[config.mk]
export PLATFORM = asap7
export DESIGN_NAME = lfsr_stream_arbiter
export DESIGN_NICKNAME = d
export VERILOG_FILES = /design/src/rtl/lfsr_arb_pkg.sv /design/src/rtl/lfsr_stream_arbiter_rr_picker.sv /design/src/rtl/lfsr_stream_arbiter.sv
export SDC_FILE = /design/constraint.sdc
export NUM_CORES = 1
export LEC_CHECK = 0
export ABC_AREA = 1
export BUFFER_PORTS_ARGS = -buffer_cell BUFx4_ASAP7_75t_R
export CAP_MARGIN = 20
export CORE_ASPECT_RATIO = 1.75
export CORE_UTILIZATION = 50
export CORNER = BC
export DETAILED_ROUTE_END_ITERATION = 10
export GPL_TIMING_DRIVEN = 0
export PLACE_DENSITY = 0.85
export REMOVE_ABC_BUFFERS = 1
export SLEW_MARGIN = 20
export SYNTH_ARGS = -nofsm -noshare
export SYNTH_HDL_FRONTEND = slang
export SYNTH_SLANG_ARGS = --single-unit
export TNS_END_PERCENT = 5
[constraint.sdc]
# times in ps, capacitances in fF
create_clock -name clk -period 413 [get_ports clk]
set_clock_uncertainty 20 [all_clocks]
set_input_delay 82.6 -clock clk [delete_from_list [all_inputs] [get_ports clk]]
set_output_delay 82.6 -clock clk [all_outputs]
set_load 2 [all_outputs]
[src/rtl/lfsr_arb_pkg.sv]
// Shared types and default sizing for the LFSR stream arbiter.
package lfsr_arb_pkg;

    localparam int DEF_DATA_WIDTH = 8;
    localparam int DEF_NUM_REQ    = 4;
    localparam int DEF_BURST_LEN  = 4;

    typedef enum logic {
        IDLE  = 1'b0,
        BURST = 1'b1
    } arb_state_t;

endpackage

[src/rtl/lfsr_stream_arbiter_rr_picker.sv]
// Round-robin picker: first set request at or after the pointer, wrapping.
// Purely combinational; o_valid flags that any request was found.
module rr_picker
    import lfsr_arb_pkg::*;
#(
    parameter int  NUM_REQ = DEF_NUM_REQ,
    localparam int PTR_W   = $clog2(NUM_REQ)
) (
    input  logic [NUM_REQ-1:0] i_req,
    input  logic [PTR_W-1:0]   i_rr_ptr,
    output logic [NUM_REQ-1:0] o_grant,
    output logic [PTR_W-1:0]   o_idx,
    output logic               o_valid
);

    int w_pos;

    // Scan from the pointer upward, wrapping, and keep the first hit.
    always_comb begin
        o_grant = '0;
        o_idx   = '0;
        o_valid = 1'b0;
        w_pos   = 0;
        for (int off = 0; off < NUM_REQ; off++) begin
            w_pos = int'(i_rr_ptr) + off;
            if (w_pos >= NUM_REQ) begin
                w_pos = w_pos - NUM_REQ;
            end
            if (!o_valid && i_req[w_pos]) begin
                o_valid        = 1'b1;
                o_grant[w_pos] = 1'b1;
                o_idx          = PTR_W'(w_pos);
            end
        end
    end

endmodule

[src/rtl/lfsr_stream_arbiter.sv]
// Distributes an LFSR word stream to NUM_REQ consumers in fixed-length
// bursts, round-robin. Data path is combinational; only ownership and the
// beat counter are registered.
// Optional per-port delivered-beat statistics: define LFSR_ARB_STATS_EN.
//
//   state | meaning
//   IDLE  | no owner, source stalled, picking next grant
//   BURST | grant held, beats routed to owner until BURST_LEN delivered
module lfsr_stream_arbiter
    import lfsr_arb_pkg::*;
#(
    parameter int DATA_WIDTH = DEF_DATA_WIDTH,
    parameter int NUM_REQ    = DEF_NUM_REQ,
    parameter int BURST_LEN  = DEF_BURST_LEN
) (
    input  logic                          clk,
    input  logic                          resetn,
    input  logic [DATA_WIDTH-1:0]         in_tdata,
    input  logic                          in_tvalid,
    output logic                          in_tready,
    input  logic [NUM_REQ-1:0]            req,
    output logic [NUM_REQ*DATA_WIDTH-1:0] out_tdata,
    output logic [NUM_REQ-1:0]            out_tvalid,
    input  logic [NUM_REQ-1:0]            out_tready,
    output logic [NUM_REQ-1:0]            out_tlast,
    output logic [NUM_REQ-1:0]            grant,
    output logic [NUM_REQ*16-1:0]         beat_count
);

    localparam int PTR_W = $clog2(NUM_REQ);
    localparam int CNT_W = $clog2(BURST_LEN) + 1;
    localparam logic [CNT_W-1:0] CNT_LAST = CNT_W'(BURST_LEN - 1);
    localparam logic [PTR_W-1:0] PTR_MAX  = PTR_W'(NUM_REQ - 1);

    arb_state_t         r_state;
    logic [NUM_REQ-1:0] r_grant;
    logic [PTR_W-1:0]   r_gidx;
    logic [PTR_W-1:0]   r_rr_ptr;
    logic [CNT_W-1:0]   r_cnt;

    logic [NUM_REQ-1:0] w_pick_grant;
    logic [PTR_W-1:0]   w_pick_idx;
    logic               w_pick_valid;
    logic               w_in_burst;
    logic               w_hs;
    logic               w_last;

    rr_picker #(
        .NUM_REQ (NUM_REQ)
    ) u_rr_picker (
        .i_req    (req),
        .i_rr_ptr (r_rr_ptr),
        .o_grant  (w_pick_grant),
        .o_idx    (w_pick_idx),
        .o_valid  (w_pick_valid)
    );

    assign w_in_burst = (r_state == BURST);
    assign in_tready  = w_in_burst && out_tready[r_gidx];
    assign w_hs       = in_tready && in_tvalid;
    assign w_last     = w_in_burst && (r_cnt == CNT_LAST);
    assign grant      = r_grant;

    // Route the source to the current owner; every other port stays quiet.
    always_comb begin
        out_tvalid = '0;
        out_tdata  = '0;
        out_tlast  = '0;
        if (w_in_burst) begin
            out_tvalid[r_gidx]                          = in_tvalid;
            out_tdata[r_gidx*DATA_WIDTH +: DATA_WIDTH] = in_tdata;
            out_tlast[r_gidx]                           = w_last;
        end
    end

    // Ownership FSM: pick in IDLE, count beats in BURST, advance pointer on tlast.
    always_ff @(posedge clk) begin
        if (!resetn) begin
            r_state  <= IDLE;
            r_grant  <= '0;
            r_gidx   <= '0;
            r_rr_ptr <= '0;
            r_cnt    <= '0;
        end else begin
            case (r_state)
                IDLE: begin
                    if (w_pick_valid) begin
                        r_grant <= w_pick_grant;
                        r_gidx  <= w_pick_idx;
                        r_cnt   <= '0;
                        r_state <= BURST;
                    end
                end
                BURST: begin
                    if (w_hs) begin
                        if (w_last) begin
                            r_state  <= IDLE;
                            r_grant  <= '0;
                            r_cnt    <= '0;
                            r_rr_ptr <= (r_gidx == PTR_MAX) ? '0 : r_gidx + PTR_W'(1);
                        end else begin
                            r_cnt <= r_cnt + CNT_W'(1);
                        end
                    end
                end
                default: r_state <= IDLE;
            endcase
        end
    end

`ifdef LFSR_ARB_STATS_EN
    logic [15:0] r_beat_cnt [NUM_REQ];

    // Saturating count of beats actually handed to each port.
    always_ff @(posedge clk) begin
        if (!resetn) begin
            for (int i = 0; i < NUM_REQ; i++) begin
                r_beat_cnt[i] <= '0;
            end
        end else begin
            for (int i = 0; i < NUM_REQ; i++) begin
                if (w_hs && (r_gidx == PTR_W'(i)) && (r_beat_cnt[i] != 16'hFFFF)) begin
                    r_beat_cnt[i] <= r_beat_cnt[i] + 16'd1;
                end
            end
        end
    end

    // Flatten the counters onto the output bus.
    always_comb begin
        beat_count = '0;
        for (int i = 0; i < NUM_REQ; i++) begin
            beat_count[i*16 +: 16] = r_beat_cnt[i];
        end
    end
`else
    assign beat_count = '0;
`endif

endmodule

==> out/results.tsv, run 1 <==
stage	metric	value	unit
global_routing	grt-ovfl-total	0	
clock_tree	h-tree-depth	1	
timing	rsz0062_at_grt	no	
global_routing	grt_usage	7.67	%
global_routing	grtUsagem2	14.1	%
clock_tree	clkLatencyLatePin	29	ps
detailed_routing	firstDrtPassIters	3	
yosys	synth.distinct_cells	31	
clock_tree	cts_tree	done	
critical_path	cp_data_arrival_time	228	ps
yosys	synth_area	27.7	um^2
detailed_routing	detail_route.wl_per_cell	1.47	um
place	hpwl	518	um
floorplan	die_w	7.63	um
min_path	min-delay-path-class	reg -> reg	
yosys	post-synth-top-area-cell	BUFx2	
clock_tree	cts_buffer_depth	2	
yosys	synthTopCellsByArea	BUFx2 (19%), DFFHQNx1 (13%), AND3x1 (11%), AOI21x1 (7.2%), OAI21x1 (6.7%)	
global_routing	first_global_vias	2085	
floorplan	dieArea	90.4	um^2
pwr	peakVddDrop	1.62	mV
yosys	synth-compound-area-share	21.6	%
cells_and_area	drive_gt1_share	33.2	%
yosys	synth_comb_area_leader	simple AND/OR/NAND/NOR gates	
cells_and_area	final_core_util	61.3	%
timing	fin_setup_tns	0	ps
timing	setup_viol	0	
timing	hold_viol_final	0	
clock_tree	clock-sinks	12	
yosys	synthXorXnorAreaFrac	1.16	%
detailed_routing	avgViaCountPerCell	5.19	
global_routing	grt_max_degree	36	
clock_tree	postCtsHoldBufs	0	
detailed_routing	drtIter0Drc	25	
pwr	cellPowerDensity	4170	nW/um^2
clock_tree	path_clk_slew	15	ps
run	cap_violations	0	
cells_and_area	final_common_cell	TIELOx1	
timing	slew_viol_final	0	
global_routing	grt_pass1_wl	931	um
detailed_routing	ant_nets	0	
critical_path	cp_max_fo	35	
timing	holdWs	28.3	ps
timing	relSlewSlack	59.7	%
global_routing	busiest_layer	M3	
cells_and_area	fillers	355	
timing	max_freq	3020	MHz
global_routing	use_m3	16.6	%
clock_tree	post-cts-setup-buffers	0	
run_status	status	complete, no violations	
clock_tree	numCtsBuffers	3	
place	place.gp.congestion	0.491	
floorplan	io_pins	128	
cells_and_area	antenna_cells	0	
global_routing	gr-usage-m4	3.34	%
timing	min_period	331	ps
floorplan	die_h	11.9	um
yosys	ys_warn_count	1	
detailed_routing	drcViolationCount	0	
detailed_routing	vias	2046	
yosys	synth-adder-area-share	0	%
yosys	yosysSeqAreaShare	12.6	%
yosys	synthCells	270	
floorplan	placementRows	36	
timing	worst_slew_pin_slew	129	ps
yosys	synth_simple_gate_area_share	38.2	%
pwr	leakage	0.0197	uW
floorplan	start_util	51.3	%
critical_path	worstSetupStartpointType	flop	
clock_tree	cts_root_buf	BUFx2	
yosys	synth_top_area_share	18.7	%
floorplan	core	54.1	um^2
cells_and_area	syn_to_final_growth	19.6	%
clock_tree	cts_resized	0	
yosys	ys_ff_latch	12	
critical_path	end_kind	output pin	
critical_path	rrSetupSlack	94	ps
critical_path	worstPathRequired	310	ps
cells_and_area	final_cell_mix	TIELOx1 (64), BUFx4 (63), AND3x1 (35)	
cells_and_area	register_area	3.50	um^2
critical_path	crit_type	reg -> out	
cells_and_area	num-nets-final	343	
timing	fin_crit_sh	80.1	%
detailed_routing	routed_wirelength	578	um
cells_and_area	multi_input_area	16.9	um^2
yosys	syn_avg_cell_area	0.103	um^2
place	portBuffers	63	
==> layout make-up <==
class	count	area share (%)
Tie cell	64	8.44
Timing Repair Buffer	63	19.4
Tap cell	72	6.33
Multi-Input combinational cell	156	51.0
Sequential cell	12	10.6
Clock buffer	3	0.660
Inverter	24	3.65
==> Yosys cell counts, drive strengths merged <==
cell / number
BUF: 77
AND3: 35
INV: 24
NOR2: 23
AOI21: 17
AND2: 16
OAI21: 16
DFFHQN: 12
NAND3: 11
NAND2: 10
AO21: 7
OA21: 7
NOR3: 5
AOI211: 2
OAI22: 2
AOI22: 1
OR2: 1
OR4: 1
TIELO: 1
XNOR2: 1
XOR2: 1
==> through the flow <==
step | instance area, um^2 | setup slack (ps) | total power [uW] | instances
2_1_floorplan | 24.4 | 112 | 94.5 | 256
3_3_place_gp | 32.9 | 93.0 | 116 | 391
3_5_place_dp | 32.9 | 90.4 | 116 | 391
4_1_cts | 33.2 | 82.7 | 138 | 394
5_1_grt | 33.2 | 73.3 | 143 | 394
6_report | 33.2 | 82.2 | 138 | 394
==> power breakdown <==
group / switching, uW / internal, uW / total, uW
combinational: 40.5 / 25.8 / 66.4
clock: 13.3 / 9.82 / 23.1
sequential: 2.81 / 45.8 / 48.6
total: 56.6 / 81.5 / 138
==> layer usage <==
layer	vias to the layer above	wire length, um
M6	0	0
M2	1012	179
M4	35	80
M5	0	34
M3	142	283
M7	-	0
M1	857	-
==> flip-flops by register name (all words and copies together), names as in the netlist <==
register  count
r_rr_ptr      2
r_gidx        2
grant         4
r_cnt         3
r_state       1
==> kinds of logic (layout without fill, tap and decap cells) <==
family / Yosys count / in the layout
simple gates: 102 / 102
buf+inv: 101 / 90
compound gates: 52 / 52
flops: 12 / 12
xor+xnor: 2 / 2
other cells: 1 / 64
==> critical path: stages, from the launching register on <==
cell and delay (ps):
DFFHQNx1 74, INVx3 48, AND3x1 35, AND2x2 17
BUFx4 18
==> worst paths after layout <==
check,to,startpoint,depth (start not counted)
worst max-delay path,out_tlast[2],r_state$_SDFF_PN0_,4
worst max register to register,r_gidx[1]$_SDFFE_PN0P_,r_rr_ptr[0]$_SDFFE_PN0P_,8
worst min register to register,r_cnt[0]$_SDFFE_PN0P_,r_cnt[0]$_SDFFE_PN0P_,1
worst min-delay path,r_cnt[0]$_SDFFE_PN0P_,r_cnt[0]$_SDFFE_PN0P_,1
Note: power is estimated with default switching activity, not from simulation.
==> run 2, diff against run 1 <==
Settings changed: CORE_UTILIZATION 50 to 46, PLACE_DENSITY 0.85 to 0.8.
Clock period 413 ps to 340 ps, I/O delays scaled along.
==> run 2 against run 1 <==
Compared with the run above:
- flip-flop and latch count unchanged
- global-route usage down 0.54 points
- non-clock buffer count unchanged
- cell count up 0.51%
- cell area up 0.18%
- worst setup slack worse by 61 ps
- register-to-register slack worse by 73 ps
- die area up 6.8%
- clock power up 23%
- largest power group unchanged
- via count up 2.0%
==> out/results.tsv, run 2 (synthesized netlist as in run 1, its figures left out) <==
stage	metric	value	unit
floorplan	io_pins	128	
pwr	p_seq_share	35.1	%
place	dp_cells	393	
global_routing	grt_pass1_wl	921	um
detailed_routing	avgViaCountPerCell	5.27	
detailed_routing	drtIter0Drc	34	
clock_tree	cts_tree	done	
detailed_routing	routed_wirelength	578	um
pwr	clockPowerShare	16.9	%
run_status	status	complete, no violations	
timing	worst_slew_pin_slew	131	ps
pwr	p_sw	68.8	uW
min_path	min-delay-path-class	reg -> reg	
clock_tree	clkLatencyLatePin	29	ps
cells_and_area	syn_to_final_growth	19.8	%
critical_path	end_kind	flop	
global_routing	first_global_vias	2144	
critical_path	cp_max_fo	17	
pwr	comb_power_share	48.0	%
cells_and_area	final_common_cell	TIELOx1	
critical_path	rrSetupSlack	21	ps
detailed_routing	ant_nets	0	
pwr	leakage	0.0197	uW
timing	max_freq	3130	MHz
critical_path	cp_data_arrival_time	322	ps
clock_tree	post-cts-setup-buffers	0	
pwr	cellPowerDensity	5050	nW/um^2
cells_and_area	num-nets-final	343	
clock_tree	postCtsHoldBufs	0	
cells_and_area	final_cell_mix	TIELOx1 (64), BUFx4 (63), AND3x1 (35)	
cells_and_area	instances_no_fill	396	
detailed_routing	firstDrtPassIters	2	
clock_tree	path_clk_slew	15	ps
place	portBuffers	63	
floorplan	die_h	12.3	um
timing	slew_viol_final	0	
global_routing	grt_max_degree	36	
floorplan	start_util	47.6	%
clock_tree	cts_buffer_depth	2	
cells_and_area	largest_register_ffs	4	
detailed_routing	vias	2086	
pwr	peakVddDrop	2.24	mV
cells_and_area	register_area	3.50	um^2
timing	min_period	319	ps
global_routing	grt-ovfl-total	0	
floorplan	placementRows	37	
detailed_routing	drcViolationCount	0	
critical_path	crit_type	reg -> reg	
cells_and_area	antenna_cells	0	
pwr	p_sw_share	41.0	%
clock_tree	clock-sinks	12	
cells_and_area	final_core_util	57.0	%
timing	hold_viol_final	0	
timing	setup_viol	0	
run	cap_violations	0	
cells_and_area	multi_input_area	16.9	um^2
timing	fin_crit_sh	93.8	%
cells_and_area	drive_gt1_share	33.2	%
timing	relSlewSlack	59.0	%
global_routing	grt_usage	7.13	%
pwr	intPower	98.9	uW
clock_tree	cts_root_buf	BUFx2	
clock_tree	cts_resized	0	
critical_path	worstSetupStartpointType	flop	
place	hpwl	516	um
place	place.gp.congestion	0.510	
detailed_routing	detail_route.wl_per_cell	1.46	um
critical_path	worstPathRequired	343	ps
timing	rsz0062_at_grt	no	
floorplan	dieArea	96.6	um^2
clock_tree	h-tree-depth	1	
cells_and_area	fillers	361	
floorplan	die_w	7.87	um
clock_tree	numCtsBuffers	3	
floorplan	core	58.3	um^2
timing	fin_setup_tns	0	ps
## run 2: critical path, cell delays in order (launching register included)
cell	delay [ps]
DFFHQNx1	90
INVx5	28
AND2x2	26
OA21x2	20
AOI21x1	29
INVx2	15
OAI21x1	44
AOI211x1	24
NOR2x2	9
## run 2: path summary, 6_finish.rpt
kind	from	endpoint	depth (start not counted)
max	r_rr_ptr[0]$_SDFFE_PN0P_	r_gidx[1]$_SDFFE_PN0P_	8
min	r_cnt[0]$_SDFFE_PN0P_	r_cnt[0]$_SDFFE_PN0P_	1
max reg2reg	r_rr_ptr[0]$_SDFFE_PN0P_	r_gidx[1]$_SDFFE_PN0P_	8
min reg2reg	r_cnt[0]$_SDFFE_PN0P_	r_cnt[0]$_SDFFE_PN0P_	1
## run 2: area by class of cell
cell class / instances / area share, %
clock buffers: 3 / 0.658
inverters: 24 / 3.64
multi-input cells: 156 / 50.9
flip-flops and latches: 12 / 10.5
well taps: 74 / 6.50
tie cells: 64 / 8.43
repair buffers: 63 / 19.4
## run 2: power groups by stage
stage	clock [uW]	sequential, uW	combinational (uW)
floorplan	0	60.4	54.4
global placement	0	60.8	79.7
detailed placement	0	60.8	80.2
CTS	28.7	59.0	80.3
global route	30.5	59.0	84.7
finish	28.3	58.9	80.6
## run 2: per-layer routing
| metal | track usage [%] | routed length (um) | up-vias |
|---|---|---|---|
| M1 | - | - | 857 |
| M2 | 12.4 | 170 | 1037 |
| M5 | 3.29 | 35 | 0 |
| M4 | 4.13 | 98 | 39 |
| M7 | 0 | 0 | - |
| M3 | 15.0 | 273 | 153 |
| M6 | 0 | 0 | 0 |
## run 2: stage by stage
step	area (um^2)	hold WS [ps]	total power (uW)	setup WS, ps
finish	33.2	28.2	168	21.0
global route	33.2	28.9	174	8.68
CTS	33.2	28.2	168	20.1
detailed placement	33.0	27.9	141	17.4
global placement	33.0	27.9	140	18.2
floorplan	24.4	25.9	115	39.3
==> run 3, diff against run 2 <==
Settings changed: ABC_CLOCK_PERIOD_IN_PS set to 340, CORE_UTILIZATION 46 to 41, CTS_CLUSTER_DIAMETER set to 5, PLACE_DENSITY 0.8 to 0.72.
==> run 3 against run 2 <==
Compared with the run above:
- non-clock buffer count unchanged
- die area increased by 9.6%
- critical path type unchanged
- sequential power about the same
- highest routed layer unchanged
- critical path depth unchanged
- largest cell class unchanged
==> out/results.tsv, run 3 (synthesized netlist as in run 1, its figures left out) <==
stage	metric	value	unit
run_status	status	complete, no violations	
timing	fin_setup_tns	0	ps
critical_path	cp_max_fo	17	
cells_and_area	instances_no_fill	400	
global_routing	grt_pass1_wl	943	um
place	dp_cells	397	
clock_tree	path_clk_slew	16	ps
critical_path	crit_type	reg -> reg	
detailed_routing	avgViaCountPerCell	5.15	
detailed_routing	ant_nets	0	
critical_path	worstPathRequired	343	ps
cells_and_area	syn_to_final_growth	20.2	%
timing	fin_crit_sh	93.8	%
clock_tree	cts_buffer_depth	2	
floorplan	start_util	42.8	%
floorplan	dieArea	106	um^2
floorplan	placementRows	39	
pwr	intPower	98.9	uW
timing	min_period	319	ps
clock_tree	postCtsHoldBufs	0	
detailed_routing	drcViolationCount	0	
critical_path	cp_data_arrival_time	322	ps
pwr	p_sw_share	41.1	%
clock_tree	cts_tree	done	
global_routing	grt-ovfl-total	0	
timing	slew_viol_final	0	
clock_tree	clkLatencyLatePin	30	ps
pwr	cellPowerDensity	5040	nW/um^2
cells_and_area	final_core_util	51.4	%
timing	relSlewSlack	59.6	%
pwr	p_sw	69.1	uW
floorplan	die_w	8.22	um
cells_and_area	num-nets-final	343	
timing	setup_viol	0	
detailed_routing	routed_wirelength	590	um
global_routing	first_global_vias	2073	
timing	rsz0062_at_grt	no	
detailed_routing	drtIter0Drc	24	
place	hpwl	522	um
critical_path	worstSetupStartpointType	flop	
detailed_routing	wl_m2	189	um
global_routing	grt_usage	6.75	%
pwr	comb_power_share	47.9	%
timing	worst_slew_pin_slew	129	ps
detailed_routing	wl_m4	83	um
critical_path	end_kind	flop	
critical_path	rrSetupSlack	21	ps
pwr	p_seq_share	35.1	%
cells_and_area	final_cell_mix	TIELOx1 (64), BUFx4 (63), AND3x1 (35)	
run	cap_violations	0	
pwr	peakVddDrop	1.02	mV
detailed_routing	firstDrtPassIters	3	
floorplan	core	64.8	um^2
place	place.gp.congestion	0.518	
place	portBuffers	63	
pwr	leakage	0.0197	uW
critical_path	crit_chain	INVx5 > AND2x2 > OA21x2 > AOI21x1 > INVx2 > OAI21x1 > AOI211x1 > NOR2x2	
clock_tree	h-tree-depth	1	
detailed_routing	detail_route.wl_per_cell	1.48	um
clock_tree	numCtsBuffers	3	
timing	hold_viol_final	0	
clock_tree	post-cts-setup-buffers	0	
pwr	clockPowerShare	17.1	%
clock_tree	cts_root_buf	BUFx2	
cells_and_area	final_common_cell	TIELOx1	
floorplan	die_h	12.9	um
critical_path	cp_slowest_cell	DFFHQNx1	
clock_tree	clock-sinks	12	
global_routing	grt_max_degree	36	
cells_and_area	drive_gt1_share	33.2	%
clock_tree	cts_resized	0	
pwr	power	168	uW
detailed_routing	vias	2060	
critical_path	max_stage_delay	90	ps
timing	max_freq	3140	MHz
cells_and_area	largest_register_ffs	4	
floorplan	io_pins	128	
detailed_routing	wl_m3	285	um
min_path	min-delay-path-class	reg -> reg	
cells_and_area	antenna_cells	0	
-- run 3: final cells by class --
type                       instances  area, um^2
multi-input combinational        156        16.9
inverter                          24        1.21
fill                             405        31.5
tie                               64        2.80
timing repair buffer              63        6.43
tap                               78        2.27
clock buffer                       3       0.219
sequential                        12        3.50
-- run 3: metrics by stage --
stage                     cell area [um^2]  worst slack [ps]  hold WS (ps)
after floorplan                       24.4              39.3          25.9
after global placement                33.1              17.7          27.9
after detailed placement              33.1              16.9          28.0
after CTS                             33.3              19.9          28.4
after global routing                  33.3              8.04          29.3
final                                 33.3              21.2          28.2
-- run 3: final timing paths --
path                                               end                     start  cells after the start
worst max-delay path            r_gidx[1]$_SDFFE_PN0P_  r_rr_ptr[0]$_SDFFE_PN0P_                      8
worst min-delay path             r_cnt[0]$_SDFFE_PN0P_     r_cnt[0]$_SDFFE_PN0P_                      1
worst max register to register  r_gidx[1]$_SDFFE_PN0P_  r_rr_ptr[0]$_SDFFE_PN0P_                      8
worst min register to register   r_cnt[0]$_SDFFE_PN0P_     r_cnt[0]$_SDFFE_PN0P_                      1
-- run 3: layer usage --
layer  up-vias  track usage [%]  share of wire (%)
M1         857                -                  -
M5           0             2.72                5.3
M4          38             3.31                 14
M6           0                0                  0
M2        1020             12.2                 32
M7           -                0                  0
M3         145             14.6                 48
-- run 3: critical path: cells and delay by family, from the launching register on --
family / cells / cell delay [ps]
buffers and inverters: 2 / 43
and+or+nand+nor: 2 / 35
AOI/OAI and AO/OA: 4 / 119
DFF: 1 / 90
-- run 3: power groups by stage --
stage	combinational [uW]	sequential (uW)	clock (uW)
after floorplan	54.4	60.4	0
after global placement	79.9	60.7	0
after detailed placement	80.2	60.8	0
after CTS	80.2	58.9	29.3
after global routing	84.7	59.1	30.8
final	80.4	58.9	28.7
